==> src/rtl/alu_cmd_sequencer.sv <==
`timescale 1ns/1ps
// alu_cmd_sequencer
// -----------------------------------------------------------------------------
// Issue stage in front of the 4-bit combinational ALU. Commands {a, b, op}
// are buffered in a DEPTH-entry FIFO and issued one at a time through
// registered alu_* outputs. The ALU result and zero flag are captured one
// cycle after issue into a response register with a valid/ready handshake.
//
// Ports:
//   clk, rst                  rising-edge clock, asynchronous active-high reset
//   cmd_valid/cmd_ready       command handshake; cmd_a, cmd_b, cmd_op payload
//   alu_operandA/B, alu_operation  registered drive into the ALU
//   alu_result, alu_zero      combinational ALU outputs fed back
//   rsp_valid/rsp_ready       response handshake; rsp_result, rsp_zero, rsp_op
//   fifo_count                current FIFO occupancy
//   busy                      FSM not idle or FIFO not empty
//   illegal_op                (only with ALU_ILLEGAL_OP_TRAP_EN) sticky flag,
//                             set when an opcode 101/110/111 is dropped at pop
//
// Build option: define ALU_ILLEGAL_OP_TRAP_EN to drop illegal opcodes at pop
// instead of issuing them to the ALU.
// -----------------------------------------------------------------------------
module alu_cmd_sequencer #(
  parameter int DEPTH = 4,
  parameter int CNT_W = 3
) (
  input  logic             clk,
  input  logic             rst,
  input  logic             cmd_valid,
  output logic             cmd_ready,
  input  logic [3:0]       cmd_a,
  input  logic [3:0]       cmd_b,
  input  logic [2:0]       cmd_op,
  output logic [3:0]       alu_operandA,
  output logic [3:0]       alu_operandB,
  output logic [2:0]       alu_operation,
  input  logic [7:0]       alu_result,
  input  logic             alu_zero,
  output logic             rsp_valid,
  input  logic             rsp_ready,
  output logic [7:0]       rsp_result,
  output logic             rsp_zero,
  output logic [2:0]       rsp_op,
  output logic [CNT_W-1:0] fifo_count,
  output logic             busy
`ifdef ALU_ILLEGAL_OP_TRAP_EN
  ,
  output logic             illegal_op
`endif
);

  localparam int PTR_W = CNT_W - 1;
  localparam logic [CNT_W-1:0] DEPTH_C  = CNT_W'(DEPTH);
  localparam logic [CNT_W-1:0] CNT_ZERO = {CNT_W{1'b0}};
  localparam logic [CNT_W-1:0] CNT_ONE  = {{(CNT_W-1){1'b0}}, 1'b1};
  localparam logic [PTR_W-1:0] PTR_ONE  = {{(PTR_W-1){1'b0}}, 1'b1};

  typedef enum logic [1:0] {
    ST_IDLE  = 2'd0,
    ST_ISSUE = 2'd1,
    ST_RESP  = 2'd2
  } state_e;

  // FIFO entry layout: [10:7] operand A, [6:3] operand B, [2:0] opcode
  logic [10:0]      fifo_mem_q [DEPTH];
  logic [10:0]      fifo_mem_d [DEPTH];
  logic [PTR_W-1:0] wr_ptr_q, wr_ptr_d;
  logic [PTR_W-1:0] rd_ptr_q, rd_ptr_d;
  logic [CNT_W-1:0] count_q, count_d;

  state_e           state_q, state_d;
  logic [3:0]       alu_a_q, alu_a_d;
  logic [3:0]       alu_b_q, alu_b_d;
  logic [2:0]       alu_op_q, alu_op_d;
  logic             rsp_valid_q, rsp_valid_d;
  logic [7:0]       rsp_result_q, rsp_result_d;
  logic             rsp_zero_q, rsp_zero_d;
  logic [2:0]       rsp_op_q, rsp_op_d;
  logic             busy_q, busy_d;
`ifdef ALU_ILLEGAL_OP_TRAP_EN
  logic             illegal_q, illegal_d;
`endif

  logic             push_s;
  logic             pop_s;
  logic [10:0]      head_s;
  logic             head_legal_s;

  // cmd_ready is forced low during reset so nothing is accepted while flushing
  assign cmd_ready = (count_q < DEPTH_C) && !rst;
  assign push_s    = cmd_valid && cmd_ready;
  assign head_s    = fifo_mem_q[rd_ptr_q];

`ifdef ALU_ILLEGAL_OP_TRAP_EN
  assign head_legal_s = (head_s[2:0] <= 3'd4);
  assign illegal_op   = illegal_q;
`else
  assign head_legal_s = 1'b1;
`endif

  assign alu_operandA  = alu_a_q;
  assign alu_operandB  = alu_b_q;
  assign alu_operation = alu_op_q;
  assign rsp_valid     = rsp_valid_q;
  assign rsp_result    = rsp_result_q;
  assign rsp_zero      = rsp_zero_q;
  assign rsp_op        = rsp_op_q;
  assign fifo_count    = count_q;
  assign busy          = busy_q;

  // Sequencer next-state: issue, capture and response handshake
  always_comb begin
    state_d      = state_q;
    alu_a_d      = alu_a_q;
    alu_b_d      = alu_b_q;
    alu_op_d     = alu_op_q;
    rsp_valid_d  = rsp_valid_q;
    rsp_result_d = rsp_result_q;
    rsp_zero_d   = rsp_zero_q;
    rsp_op_d     = rsp_op_q;
    pop_s        = 1'b0;
`ifdef ALU_ILLEGAL_OP_TRAP_EN
    illegal_d    = illegal_q;
`endif
    case (state_q)
      ST_IDLE: begin
        if (count_q != CNT_ZERO) begin
          pop_s = 1'b1;
          if (head_legal_s) begin
            alu_a_d  = head_s[10:7];
            alu_b_d  = head_s[6:3];
            alu_op_d = head_s[2:0];
            state_d  = ST_ISSUE;
          end else begin
            // dropped command: alu_* registers keep their previous value
            state_d = ST_IDLE;
`ifdef ALU_ILLEGAL_OP_TRAP_EN
            illegal_d = 1'b1;
`endif
          end
        end else begin
          state_d = ST_IDLE;
        end
      end
      ST_ISSUE: begin
        // ALU has had one full cycle to settle on the registered operands
        rsp_result_d = alu_result;
        rsp_zero_d   = alu_zero;
        rsp_op_d     = alu_op_q;
        rsp_valid_d  = 1'b1;
        state_d      = ST_RESP;
      end
      ST_RESP: begin
        if (rsp_valid_q && rsp_ready) begin
          rsp_valid_d = 1'b0;
          // count_q excludes a same-edge push, so a push into an empty FIFO
          // here is picked up from IDLE on the following cycle
          if (count_q != CNT_ZERO) begin
            pop_s = 1'b1;
            if (head_legal_s) begin
              alu_a_d  = head_s[10:7];
              alu_b_d  = head_s[6:3];
              alu_op_d = head_s[2:0];
              state_d  = ST_ISSUE;
            end else begin
              state_d = ST_IDLE;
`ifdef ALU_ILLEGAL_OP_TRAP_EN
              illegal_d = 1'b1;
`endif
            end
          end else begin
            state_d = ST_IDLE;
          end
        end else begin
          state_d = ST_RESP;
        end
      end
      default: begin
        state_d = ST_IDLE;
      end
    endcase
  end

  // FIFO storage, pointers, occupancy and busy next-state
  always_comb begin
    fifo_mem_d = fifo_mem_q;
    if (push_s) begin
      fifo_mem_d[wr_ptr_q] = {cmd_a, cmd_b, cmd_op};
      wr_ptr_d = wr_ptr_q + PTR_ONE;
    end else begin
      wr_ptr_d = wr_ptr_q;
    end
    if (pop_s) begin
      rd_ptr_d = rd_ptr_q + PTR_ONE;
    end else begin
      rd_ptr_d = rd_ptr_q;
    end
    case ({push_s, pop_s})
      2'b10:   count_d = count_q + CNT_ONE;
      2'b01:   count_d = count_q - CNT_ONE;
      default: count_d = count_q;
    endcase
    busy_d = (state_d != ST_IDLE) || (count_d != CNT_ZERO);
  end

  // State registers with asynchronous flush of FIFO, in-flight command and response
  always_ff @(posedge clk or posedge rst) begin
    if (rst) begin
      for (int i = 0; i < DEPTH; i++) begin
        fifo_mem_q[i] <= 11'd0;
      end
      wr_ptr_q     <= {PTR_W{1'b0}};
      rd_ptr_q     <= {PTR_W{1'b0}};
      count_q      <= CNT_ZERO;
      state_q      <= ST_IDLE;
      alu_a_q      <= 4'd0;
      alu_b_q      <= 4'd0;
      alu_op_q     <= 3'd0;
      rsp_valid_q  <= 1'b0;
      rsp_result_q <= 8'd0;
      rsp_zero_q   <= 1'b0;
      rsp_op_q     <= 3'd0;
      busy_q       <= 1'b0;
`ifdef ALU_ILLEGAL_OP_TRAP_EN
      illegal_q    <= 1'b0;
`endif
    end else begin
      fifo_mem_q   <= fifo_mem_d;
      wr_ptr_q     <= wr_ptr_d;
      rd_ptr_q     <= rd_ptr_d;
      count_q      <= count_d;
      state_q      <= state_d;
      alu_a_q      <= alu_a_d;
      alu_b_q      <= alu_b_d;
      alu_op_q     <= alu_op_d;
      rsp_valid_q  <= rsp_valid_d;
      rsp_result_q <= rsp_result_d;
      rsp_zero_q   <= rsp_zero_d;
      rsp_op_q     <= rsp_op_d;
      busy_q       <= busy_d;
`ifdef ALU_ILLEGAL_OP_TRAP_EN
      illegal_q    <= illegal_d;
`endif
    end
  end

endmodule

==> config.mk <==
export PLATFORM = ihp-sg13g2
export DESIGN_NAME = alu_cmd_sequencer
export DESIGN_NICKNAME = d
export VERILOG_FILES = /design/src/rtl/alu_cmd_sequencer.sv
export SDC_FILE = /design/constraint.sdc
export NUM_CORES = 1
export LEC_CHECK = 0
export BUFFER_PORTS_ARGS = -buffer_cell sg13g2_buf_2
export CAP_MARGIN = 40
export CORE_ASPECT_RATIO = 1.4
export CORE_MARGIN = 20
export CORE_UTILIZATION = 50
export CTS_CLUSTER_SIZE = 5
export DETAILED_ROUTE_END_ITERATION = 12
export GPL_ROUTABILITY_DRIVEN = 0
export PLACE_DENSITY = 0.75
export SKIP_LAST_GASP = 1
export SYNTH_ARGS = -nofsm -noshare
export SYNTH_HDL_FRONTEND = slang
export SYNTH_SLANG_ARGS = --single-unit
==> constraint.sdc <==
create_clock -name clk -period 1.8 [get_ports clk]
set_input_delay 0.18 -clock clk [delete_from_list [all_inputs] [get_ports clk]]
set_output_delay 0.18 -clock clk [all_outputs]
set_load 0.005 [all_outputs]
# ---- After elaboration in Yosys (flattened, before gate mapping)
# Cells that the tools add are included.
dict set report totals {
  ff_bits 78
  input_bits 24
  out_inout_bits 29
  wordCells 69
}
dict set report op_classes {
  addsub 4
  n_lt_le_gt_ge 4
  eq_ne 5
  mux 24
  n_bitwise 2
  reduce_logical 14
}
# op count
set ops {}
lappend ops {{bitwise mux 44 bit} 1}
lappend ops {{2-to-1 mux 11 bit} 3}
lappend ops {{binary-select mux 11 bit (select 2 bit)} 1}
lappend ops {{demux 11 bit (select 2 bit)} 1}
lappend ops {{2-to-1 mux 4 bit} 4}
lappend ops {{one-hot mux 4 bit (2 select lines)} 2}
lappend ops {{one-hot mux 3 bit (2 select lines)} 2}
lappend ops {{>= comparator 3 bit (second input constant)} 2}
lappend ops {{2-to-1 mux 3 bit} 2}
lappend ops {{NOT 2 -> 3 bit} 2}
lappend ops {{one-hot mux 2 bit (3 select lines)} 1}
lappend ops {{nonzero test 2 bit} 3}
lappend ops {{nonzero test 3 bit} 2}
lappend ops {{adder 2 x 1 -> 2 bit (second input constant)} 2}
lappend ops {{equality test 2 x 1 -> 1 bit (second input constant)} 2}
lappend ops {{equality test 2 bit (second input constant)} 2}
lappend ops {{logical AND 1 bit} 4}
lappend ops {{2-to-1 mux 1 bit} 4}
lappend ops {{one-hot mux 1 bit (2 select lines)} 2}
lappend ops {{AND reduction 2 bit} 2}
lappend ops {{adder 3 x 1 -> 3 bit (second input constant)} 1}
lappend ops {{< comparator 3 x 1 -> 1 bit (second input constant)} 1}
lappend ops {{< comparator 3 bit (second input constant)} 1}
lappend ops {{subtractor 3 x 1 -> 3 bit (second input constant)} 1}
lappend ops {{5 further kinds} 5}

# ---- Logic depth before layout (Yosys ltp)
# Gate-level depths: netlist of the first run.
dict set report logic_depth {
  ltp_word 8
  depth_mapped 5
}

# ---- Worst setup path before layout of the first run
# No wires, ideal clock.
dict set report synth_timing {
  path_type {input -> register}
  start {in rst}
  end {reg count_q[2], in the netlist fifo_count[2]}
  setup_ns 0.142
  arrival_ns 1.738
  required_time_ns 1.658
  setup_slack_ns -0.080
  cell_stages 3
  path_buffers 0
  cell_sequence {inv_1 -> nand4_1 -> a221oi_1}
}
dict set report synth_via {
  elab_chain_cells 5
  elab_cells_between_ends 6
  cone_classes {2 x eq/ne; 1 x mux; 3 x reduce/logical}
}
# element line_no
set synth_rtl {}
lappend synth_rtl {{start: declaration} 28} ;# input logic rst,
lappend synth_rtl {{zero test 1 bit (no line) (*)} -}
lappend synth_rtl {{logical AND 1 bit (*)} 90} ;# assign cmd_ready = (count_q < DEPTH_C) && !rst;
lappend synth_rtl {{logical AND 1 bit (*)} 91} ;# assign push_s = cmd_valid && cmd_ready;
lappend synth_rtl {{equality test 2 x 1 -> 1 bit / equality test 2 bit (equally long branches)} 198} ;# case ({push_s, pop_s})
lappend synth_rtl {{one-hot mux 3 bit (2 select lines) (*)} 198}
lappend synth_rtl {{named net count_d[2]} 69} ;# logic [CNT_W-1:0] count_q, count_d;
lappend synth_rtl {{end signal: assignment} 231} ;# count_q <= count_d;
lappend synth_rtl {{end: declaration} 69}
# Mark *: on every way through the listed nets, which the timed path passes. The rest lies on a longest branch.
# A chain may end at the register's enable or synchronous reset.

# ---- Final worst setup path of the first run
dict set report layout_timing {
  start {reg count_q[2], in the netlist fifo_count[2]}
  end {reg fifo_mem_q[40] in the netlist's numbering}
}
dict set report layout_via {
  elab_chain_cells 3
}
# element line_no
set layout_rtl {}
lappend layout_rtl {{< comparator 3 bit} 90}
lappend layout_rtl {{logical AND 1 bit} 90}
lappend layout_rtl {{logical AND 1 bit} 91}
lappend layout_rtl {{end signal: assignment} 228} ;# fifo_mem_q <= fifo_mem_d;
lappend layout_rtl {{end: declaration} 65} ;# logic [10:0] fifo_mem_q [DEPTH];
# Every way passes these cells.

==> results of run 1 <==
==> power by group <==
part / internal (W) / switching (W) / total, W
logic: 0.00111 / 0.000544 / 0.00166
clock network: 0.000672 / 0.000423 / 0.00110
registers: 0.00355 / 0.000371 / 0.00392
==> stage by stage <==
stage               hold slack, ps  cell area (sq um)   util  setup slack, ps
floorplan                      252               6000      -              563
global placement               302               6540  0.569              559
detailed placement             309               6540  0.569              539
CTS                           29.1               6960  0.605              542
global route                  23.7               6960  0.605              468
finish                        45.2               6960  0.605              573
==> Yosys cell counts (all sizes together), types with 2 or more instances <==
master  instances
nand4           2
mux4           11
a221oi          3
buf            10
a21oi           4
inv             4
nor2            4
nand2           3
dfrbpq         78
mux2           67
nor2b           3
nand3           3
xnor2           5
==> registers in the layout (all words and copies together) (netlist names) <==
register / cells
alu_operandA: 4
alu_operandB: 4
alu_operation: 3
busy: 1
fifo_count: 3
fifo_mem_q: 44
rd_ptr_q: 2
rsp_op: 3
rsp_result: 8
rsp_valid: 1
rsp_zero: 1
state_q: 2
wr_ptr_q: 2
==> logic make-up after synthesis <==
family	after synthesis
multiplexers	78
buffers and inverters	14
AO/OA/AOI/OAI	8
flip-flops	78
AND/OR/NAND/NOR	21
XOR/XNOR	6
==> per-layer routing <==
metal,track usage,vias to the layer above,part of all wire
Metal1,-,1001,-
Metal2,0.144,947,0.50
Metal3,0.103,18,0.48
Metal4,0,0,0.017
Metal5,0,-,0
==> worst max-delay path: cells and delay by family, from the launching register on <==
kind | cells | cell delay [ps]
buf+inv | 1 | 210
flops | 1 | 210
mux | 1 | 180
simple gates | 3 | 510
==> path summary, 6_finish.rpt <==
kind                       cells past startpoint  slack, ps        endpoint            from
min                                            2         50   rsp_result[2]   alu_result[2]
max reg2reg                                    5        570  fifo_mem_q[40]   fifo_count[2]
max                                            5        570  fifo_mem_q[40]   fifo_count[2]
max in group asynchronous                      5       1150  fifo_mem_q[41]             rst
min in group asynchronous                      2        100            busy             rst
min reg2reg                                    1        320  fifo_mem_q[32]  fifo_mem_q[32]
==> area by class of cell <==
type / instances / area [sq um] / share of cell area
Clock buffer: 17 / 392 / 0.0563
Clock inverter: 2 / 10.9 / 0.00156
Inverter: 4 / 23.6 / 0.00339
Sequential cell: 78 / 3820 / 0.549
Multi-Input combinational cell: 113 / 2020 / 0.291
Timing Repair Buffer: 79 / 688 / 0.0989
==> flow_metrics.tcl, run 1 <==
set metrics [dict create \
    status "finished, violations left" \
    violations "fanout limit" \
    synth.avg_cell_area_sq_um 29.3 \
    powerDensity_nw_per_um2 960 \
    critPathArrivalTime_ps 1440 \
    wl_metal3_mm 4.50 \
    die_h_microns 170 \
    rsz0062_at_grt "false" \
    synth_comb_area_leader "multiplexers" \
    netlist.area_leader.share 0.637 \
    insertion_delay_ps 330 \
    drc_errors 0 \
    rows 33 \
    tightest_slew_ps 338 \
    fin_crit_sh 0.682 \
    postSynthCellCount 205 \
    min-delay-path-class "input port to flop" \
    clock-root-buffer "buf_4" \
    n_tap_cell 0 \
    crit_required_ps 2010 \
    grt_max_degree 17 \
    overflow 0 \
    layout_common_cells "dfrbpq_1, mux2_1, buf_2" \
    io_buffer_count 52 \
    critical_path_class "flop to flop" \
    crit_fanout 6 \
    power.leakage_nw 337 \
    totalNegativeSetupSlack_ps 0 \
    start_util 0.522 \
    area_growth_pct 16.0 \
    fmax_ghz 0.815 \
    synth_ff_type "dfrbpq_1" \
    die_w_microns 133 \
    cts_hold_buf 1 \
    fin_skew_ps 2.82 \
    path_clk_slew_ps 30 \
    finalHoldViolations 0 \
    metal4_length_microns 160 \
    dp_cells 273 \
    diodes 0 \
    ys_seq_elements 78 \
    cts_resized 0 \
    netlist_area_sq_um 6000 \
    synth_xor_area_frac 0.0145 \
    wire_per_inst_microns 31.8 \
    finalMaxSlewViolations 0 \
    fanout_violations 1 \
    slowest_stage "nor3_2" \
    fin_nets 317 \
    final_cells 293 \
    slowest_delay_ps 260 \
    nFillCells 549 \
    cts_buffer_depth 2 \
    synth_compound_area_frac 0.0154 \
    path_cells "nor2_2 > nand2_1 > nor3_2 > buf_2 > mux2_1" \
    grt.total_usage 0.0604 \
    dp_hpwl_mm 6.91 \
    vias 1966 \
    yosys_warnings 1 \
    finalPower_w 0.00668 \
    htree_num_levels 4 \
    clock_sinks 78 \
    wl_metal2_mm 4.65 \
    yosys.area_share.simple 0.0345 \
    synth_largest_area_cell "dfrbpq_1" \
    endpoint_kind "flop" \
    muxShareOfSynthArea 0.273 \
    io_pins 53 \
    die_area_sq_um 22500 \
    period_needed_ps 1230 \
    synth_nets 229 \
    grt_pass1_vias 2165 \
    postCtsSetupBuffers 0 \
    core_sq_um 11500 \
    ys_seq_area_frac 0.637 \
    cts_tree "done" \
    drt-pass1-iter-count 4 \
    max_cap_viol_count 0 \
    antenna_found_initial 0 \
    finalWirelength_mm 9.31 \
    finalSetupViolations 0 \
    netlist_top_cells_area "dfrbpq_1, mux2_1, mux4_1, xnor2_1, buf_8" \
    grt_pass1_wl_mm 14.7 \
    final_layout_size_suffix_gt1_frac 0.270 \
    viasPerCell 6.71 \
    worstSetupStartpointType "flop" \
    final_antenna_net_count 0 \
    synth_cell_type_count 25 \
    slew_headroom 0.865 \
    peakVddDrop_mv 6.22 \
    final_common_cell "dfrbpq_1" \
    drt_iter0_drc 87 \
    cts_buffers 17 \
]
(Power assumes the default switching activity.)
==> run 2: changes to the inputs <==
--- a/config.mk
+++ b/config.mk
@@ -9,11 +9,11 @@
 export CAP_MARGIN = 40
 export CORE_ASPECT_RATIO = 1.4
 export CORE_MARGIN = 20
-export CORE_UTILIZATION = 50
+export CORE_UTILIZATION = 55
 export CTS_CLUSTER_SIZE = 5
 export DETAILED_ROUTE_END_ITERATION = 12
 export GPL_ROUTABILITY_DRIVEN = 0
-export PLACE_DENSITY = 0.75
+export PLACE_DENSITY = 0.78
 export SKIP_LAST_GASP = 1
 export SYNTH_ARGS = -nofsm -noshare
 export SYNTH_HDL_FRONTEND = slang
==> constraint.sdc (replaced) <==
create_clock -name clk -period 1.2 [get_ports clk]
set_input_delay 0.12 -clock clk [delete_from_list [all_inputs] [get_ports clk]]
set_output_delay 0.12 -clock clk [all_outputs]
set_load 0.005 [all_outputs]
==> flow_metrics.tcl, run 2 (synthesis results as in run 1) <==
set metrics [dict create \
    status "finished, violations left" \
    violations "fanout limit" \
    io_buffer_count 52 \
    final_common_cell "dfrbpq_1" \
    peakVddDrop_mv 7.63 \
    grt_max_degree 17 \
    fin_skew_ps 3.41 \
    n_tap_cell 0 \
    htree_num_levels 4 \
    antenna_found_initial 0 \
    viasPerCell 6.30 \
    endpoint_kind "flop" \
    insertion_delay_ps 340 \
    critPathArrivalTime_ps 1320 \
    path_clk_slew_ps 30 \
    cts_tree "done" \
    pre_cts_slack_ps 133 \
    finalHoldViolations 0 \
    core_sq_um 10300 \
    dp_hpwl_mm 7.02 \
    final_layout_size_suffix_gt1_frac 0.260 \
    fmax_ghz 0.908 \
    r2r_end "fifo_mem_q[11]" \
    area_growth_pct 23.3 \
    min-delay-path-class "input port to flop" \
    diodes 0 \
    drc_errors 0 \
    largest-register "fifo_mem_q" \
    tightest_slew_ps 277 \
    max_cap_viol_count 0 \
    regToRegSetupSlack_ps 100 \
    path_cells "nor2_2 > and2_2 > nand3b_1 > buf_1 > mux2_1" \
    critPathTopFamily "simple AND/OR/NAND/NOR gates" \
    power.leakage_nw 244 \
    cts_buffers 17 \
    vias 2035 \
    reg2regPathDepth 5 \
    finalMaxSlewViolations 0 \
    grt_pass1_wl_mm 15.1 \
    final_antenna_net_count 0 \
    nFillCells 415 \
    min_from "cmd_valid" \
    worstHoldPathCells 3 \
    powerDensity_nw_per_um2 1370 \
    fin_nets 347 \
    clock-root-buffer "buf_4" \
    start_util 0.583 \
    hold-path-endpoint "fifo_count[2]" \
    worstSetupStartpointType "flop" \
    rows 31 \
    die_area_sq_um 21000 \
    hold-worst-slack_ps 13.3 \
    crit_buf_inv 1 \
    finalSetupViolations 0 \
    grt.total_usage 0.0681 \
    drt_iter0_drc 106 \
    dp_cells 283 \
    crit_required_ps 1420 \
    drt-pass1-iter-count 4 \
    period_needed_ps 1100 \
    r2r_start "fifo_count[2]" \
    slew_headroom 0.889 \
    die_w_microns 128 \
    wire_per_inst_microns 30.4 \
    critical_path_class "flop to flop" \
    io_pins 53 \
    rsz0062_at_grt "false" \
    grt_pass1_vias 2174 \
    clock_sinks 78 \
    totalNegativeSetupSlack_ps 0 \
    crit_fanout 5 \
    slowest_delay_ps 210 \
    layout_common_cells "dfrbpq_1, mux2_1, buf_2" \
    cts_buffer_depth 2 \
    final_cells 323 \
    largest_register_ffs 44 \
    fanout_violations 1 \
    finalWirelength_mm 9.80 \
    slowest_stage "dfrbpq_1" \
    postCtsSetupBuffers 0 \
    overflow 0 \
    fin_ws_ps 98.2 \
    fin_crit_sh 0.918 \
    die_h_microns 164 \
]
[run 2: area by class of cell]
cell class / count / area [sq um] / share of cell area
timing repair buffer: 109 / 1120 / 0.152
multi-input combinational: 113 / 2020 / 0.273
inverter: 4 / 23.6 / 0.00319
clock inverter: 2 / 10.9 / 0.00147
clock buffer: 17 / 392 / 0.0530
sequential: 78 / 3820 / 0.517
[run 2: stage by stage]
stage / power, W / utilization / area (sq um)
floorplan: 0.00766 / - / 6000
global placement: 0.00842 / 0.646 / 6650
detailed placement: 0.00849 / 0.646 / 6650
CTS: 0.0102 / 0.717 / 7380
global route: 0.0106 / 0.718 / 7390
finish: 0.0101 / 0.718 / 7390
[run 2: how the worst max path moves through the flow]
stage,start,to,slack (ps),cells after the start
after floorplan,rst,fifo_count[2],20,3
after global placement,fifo_count[2],fifo_mem_q[40],150,5
after detailed placement,fifo_count[2],fifo_mem_q[11],130,5
after CTS,fifo_count[2],fifo_mem_q[11],120,5
after global routing,fifo_count[2],fifo_mem_q[7],30,5
final,fifo_count[2],fifo_mem_q[11],100,5
[run 2: per-layer routing]
layer	global-route usage	routed length [microns]
Metal4	0.00134	91
Metal3	0.105	4440
Metal5	0	0
Metal2	0.174	5270
[run 2: where the power goes]
group	internal [W]	switching (W)
combinational	0.00177	0.000890
sequential	0.00533	0.000501
clock	0.00101	0.000640
[run 2: tightest hold or removal path, stage by stage]
cell	delay, ps
buf_2	70
nand4_1	50
a221oi_1	70
[run 2: timing repair]
action,CTS,global route
hold buffers,20,1
endpoints found under the hold margin,43,4
gates resized for setup,0,0
==> run 3: changes to the inputs <==
--- a/config.mk
+++ b/config.mk
@@ -5,6 +5,7 @@
 export SDC_FILE = /design/constraint.sdc
 export NUM_CORES = 1
 export LEC_CHECK = 0
+export ABC_AREA = 1
 export BUFFER_PORTS_ARGS = -buffer_cell sg13g2_buf_2
 export CAP_MARGIN = 40
 export CORE_ASPECT_RATIO = 1.4
==> flow_metrics.tcl, run 3 <==
set metrics [dict create \
    n_tap_cell 0 \
    fanout_violations 1 \
    path_clk_slew_ps 30 \
    final_layout_size_suffix_gt1_frac 0.223 \
    synth_ff_type "dfrbpq_1" \
    synth_most_common_cell "o21ai_1" \
    finalHoldViolations 0 \
    cts_buffer_depth 2 \
    tightest_slew_ps 251 \
    sw_frac_of_total 0.258 \
    final_cells 471 \
    viasPerCell 6.02 \
    power.leakage_nw 260 \
    critPathArrivalTime_ps 1320 \
    final_common_cell "o21ai_1" \
    max_cap_viol_count 0 \
    final_antenna_net_count 0 \
    area_growth_pct 21.3 \
    worstSetupStartpointType "flop" \
    largest-register "fifo_mem_q" \
    netlist_top_cells_area "dfrbpq_1, o21ai_1, nand2_1, mux2_1, inv_1" \
    drt-pass1-iter-count 4 \
    vias 2835 \
    finalWirelength_mm 11.8 \
    htree_num_levels 4 \
    fin_nets 495 \
    synth_common_cells "o21ai_1, dfrbpq_1, nand2_1, inv_1, mux2_1" \
    die_w_microns 130 \
    synth_cell_type_count 22 \
    power.internal_w 0.00752 \
    largest_register_ffs 44 \
    clock-root-buffer "buf_4" \
    crit_required_ps 1410 \
    fmax_ghz 0.905 \
    drc_errors 0 \
    dp_hpwl_mm 8.28 \
    fin_crit_sh 0.921 \
    io_buffer_count 52 \
    core_sq_um 10900 \
    ys_seq_elements 78 \
    endpoint_kind "flop" \
    yosys_warnings 1 \
    finalMaxSlewViolations 0 \
    antenna_found_initial 0 \
    peakVddDrop_mv 10.7 \
    start_util 0.579 \
    ys_seq_area_frac 0.608 \
    wire_per_inst_microns 25.0 \
    clockPowerShare 0.163 \
    synth_nets 377 \
    dp_cells 433 \
    final_util 0.702 \
    rows 32 \
    grt_pass1_wl_mm 18.8 \
    critical_path_class "flop to flop" \
    clock_sinks 78 \
    powerDensity_nw_per_um2 1330 \
    synth.avg_cell_area_sq_um 17.8 \
    slew_headroom 0.900 \
    p_sw_w 0.00261 \
    regToRegSetupSlack_ps 100 \
    period_needed_ps 1100 \
    status "finished, violations left" \
    cts_buffers 17 \
    insertion_delay_ps 330 \
    overflow 0 \
    violations "fanout limit" \
    drt_iter0_drc 114 \
    finalPower_w 0.0101 \
    p_comb_frac 0.277 \
    layout_common_cells "o21ai_1, dfrbpq_1, buf_2" \
    netlist_area_sq_um 6280 \
    fin_skew_ps 5.12 \
    rsz0062_at_grt "true" \
    synth_largest_area_cell "dfrbpq_1" \
    p_seq_frac 0.559 \
    fin_ws_ps 95.3 \
    diodes 0 \
    die_area_sq_um 21700 \
    cts_tree "done" \
    grt_pass1_vias 2847 \
    die_h_microns 166 \
    netlist.area_leader.share 0.608 \
    postSynthCellCount 353 \
    grt.total_usage 0.0772 \
    finalSetupViolations 0 \
    pre_cts_slack_ps 63.4 \
    min-delay-path-class "input port to flop" \
    crit_fanout 5 \
    grt_max_degree 17 \
    io_pins 53 \
]
-- run 3: changes by cell type after synthesis, sizes merged, moves of 3 or more --
cell | before | now
o21ai | 0 | 84
nand2 | 3 | 66
mux2 | 67 | 17
inv | 4 | 40
a21oi | 4 | 15
mux4 | 11 | 0
nor2 | 4 | 15
buf | 10 | 20
nand3 | 3 | 11
a221oi | 3 | 0
-- run 3: stage by stage --
stage / hold slack [ps] / TNS, ps / instance area (sq um)
after floorplan: 251 / 0 / 6280
after global placement: 278 / 0 / 6960
after detailed placement: 283 / 0 / 6960
after CTS: 6.71 / 0 / 7530
after global routing: 5.97 / -25.5 / 7620
final: 20.0 / 0 / 7620
-- run 3: power by group through the flow --
| stage | Combinational [W] | Clock (W) | Sequential [W] |
|---|---|---|---|
| after floorplan | 0.00183 | 0 | 0.00558 |
| after global placement | 0.00258 | 0 | 0.00565 |
| after detailed placement | 0.00268 | 0 | 0.00568 |
| after CTS | 0.00272 | 0.00167 | 0.00566 |
| after global routing | 0.00315 | 0.00178 | 0.00576 |
| final | 0.00281 | 0.00166 | 0.00567 |
-- run 3: layout make-up --
| class | count | area, sq um |
|---|---|---|
| Timing Repair Buffer | 119 | 1140 |
| Sequential cell | 78 | 3820 |
| Fill cell | 486 | 3240 |
| Inverter | 40 | 232 |
| Multi-Input combinational cell | 215 | 2030 |
| Clock buffer | 17 | 392 |
| Clock inverter | 2 | 10.9 |
-- run 3: per-layer routing --
metal   up-vias  wire length, microns  global-route usage
Metal1     1453                     -                   -
Metal2     1304                  6410               0.209
Metal3       78                  4790               0.112
Metal4        0                   578            0.000216
Metal5        -                     0                   0
-- run 3: path summary, 6_finish.rpt --
check,startpoint,endpoint,cells past startpoint
worst max-delay path,fifo_count[0],busy,8
min in group asynchronous,rst,rsp_result[3],3
worst min register to register,fifo_mem_q[12],fifo_mem_q[12],2
max in group asynchronous,rst,fifo_mem_q[21],4
worst min-delay path,cmd_b[0],fifo_mem_q[36],3
worst max register to register,fifo_count[0],busy,8
-- run 3: cell families (layout without fill, tap and decap cells) --
group | after synthesis | after routing | share of synthesized area
AND/OR/NAND/NOR | 96 | 96 | 0.121
flip-flops | 78 | 78 | 0.608
XOR/XNOR | 3 | 3 | 0.00693
multiplexers | 17 | 17 | 0.0491
AO/OA/AOI/OAI | 99 | 99 | 0.145
buffers and inverters | 60 | 178 | 0.0696
-- run 3: repair_timing --
item | 4_1_cts | 5_1_grt
setup endpoints to repair | 0 | 36
hold buffers | 10 | 0
setup buffers | 0 | 9
gates resized for setup | 0 | 2
hold endpoints to repair | 10 | 0
-- run 3: critical path, stage by stage (launching register included) --
cell and delay (ps):
dfrbpq_1 260, inv_4 50, nand3_1 80, nand3_1 190, buf_1 120, nand3_1 60, nand3_1 110, a21oi_2 80
nand2_2 40
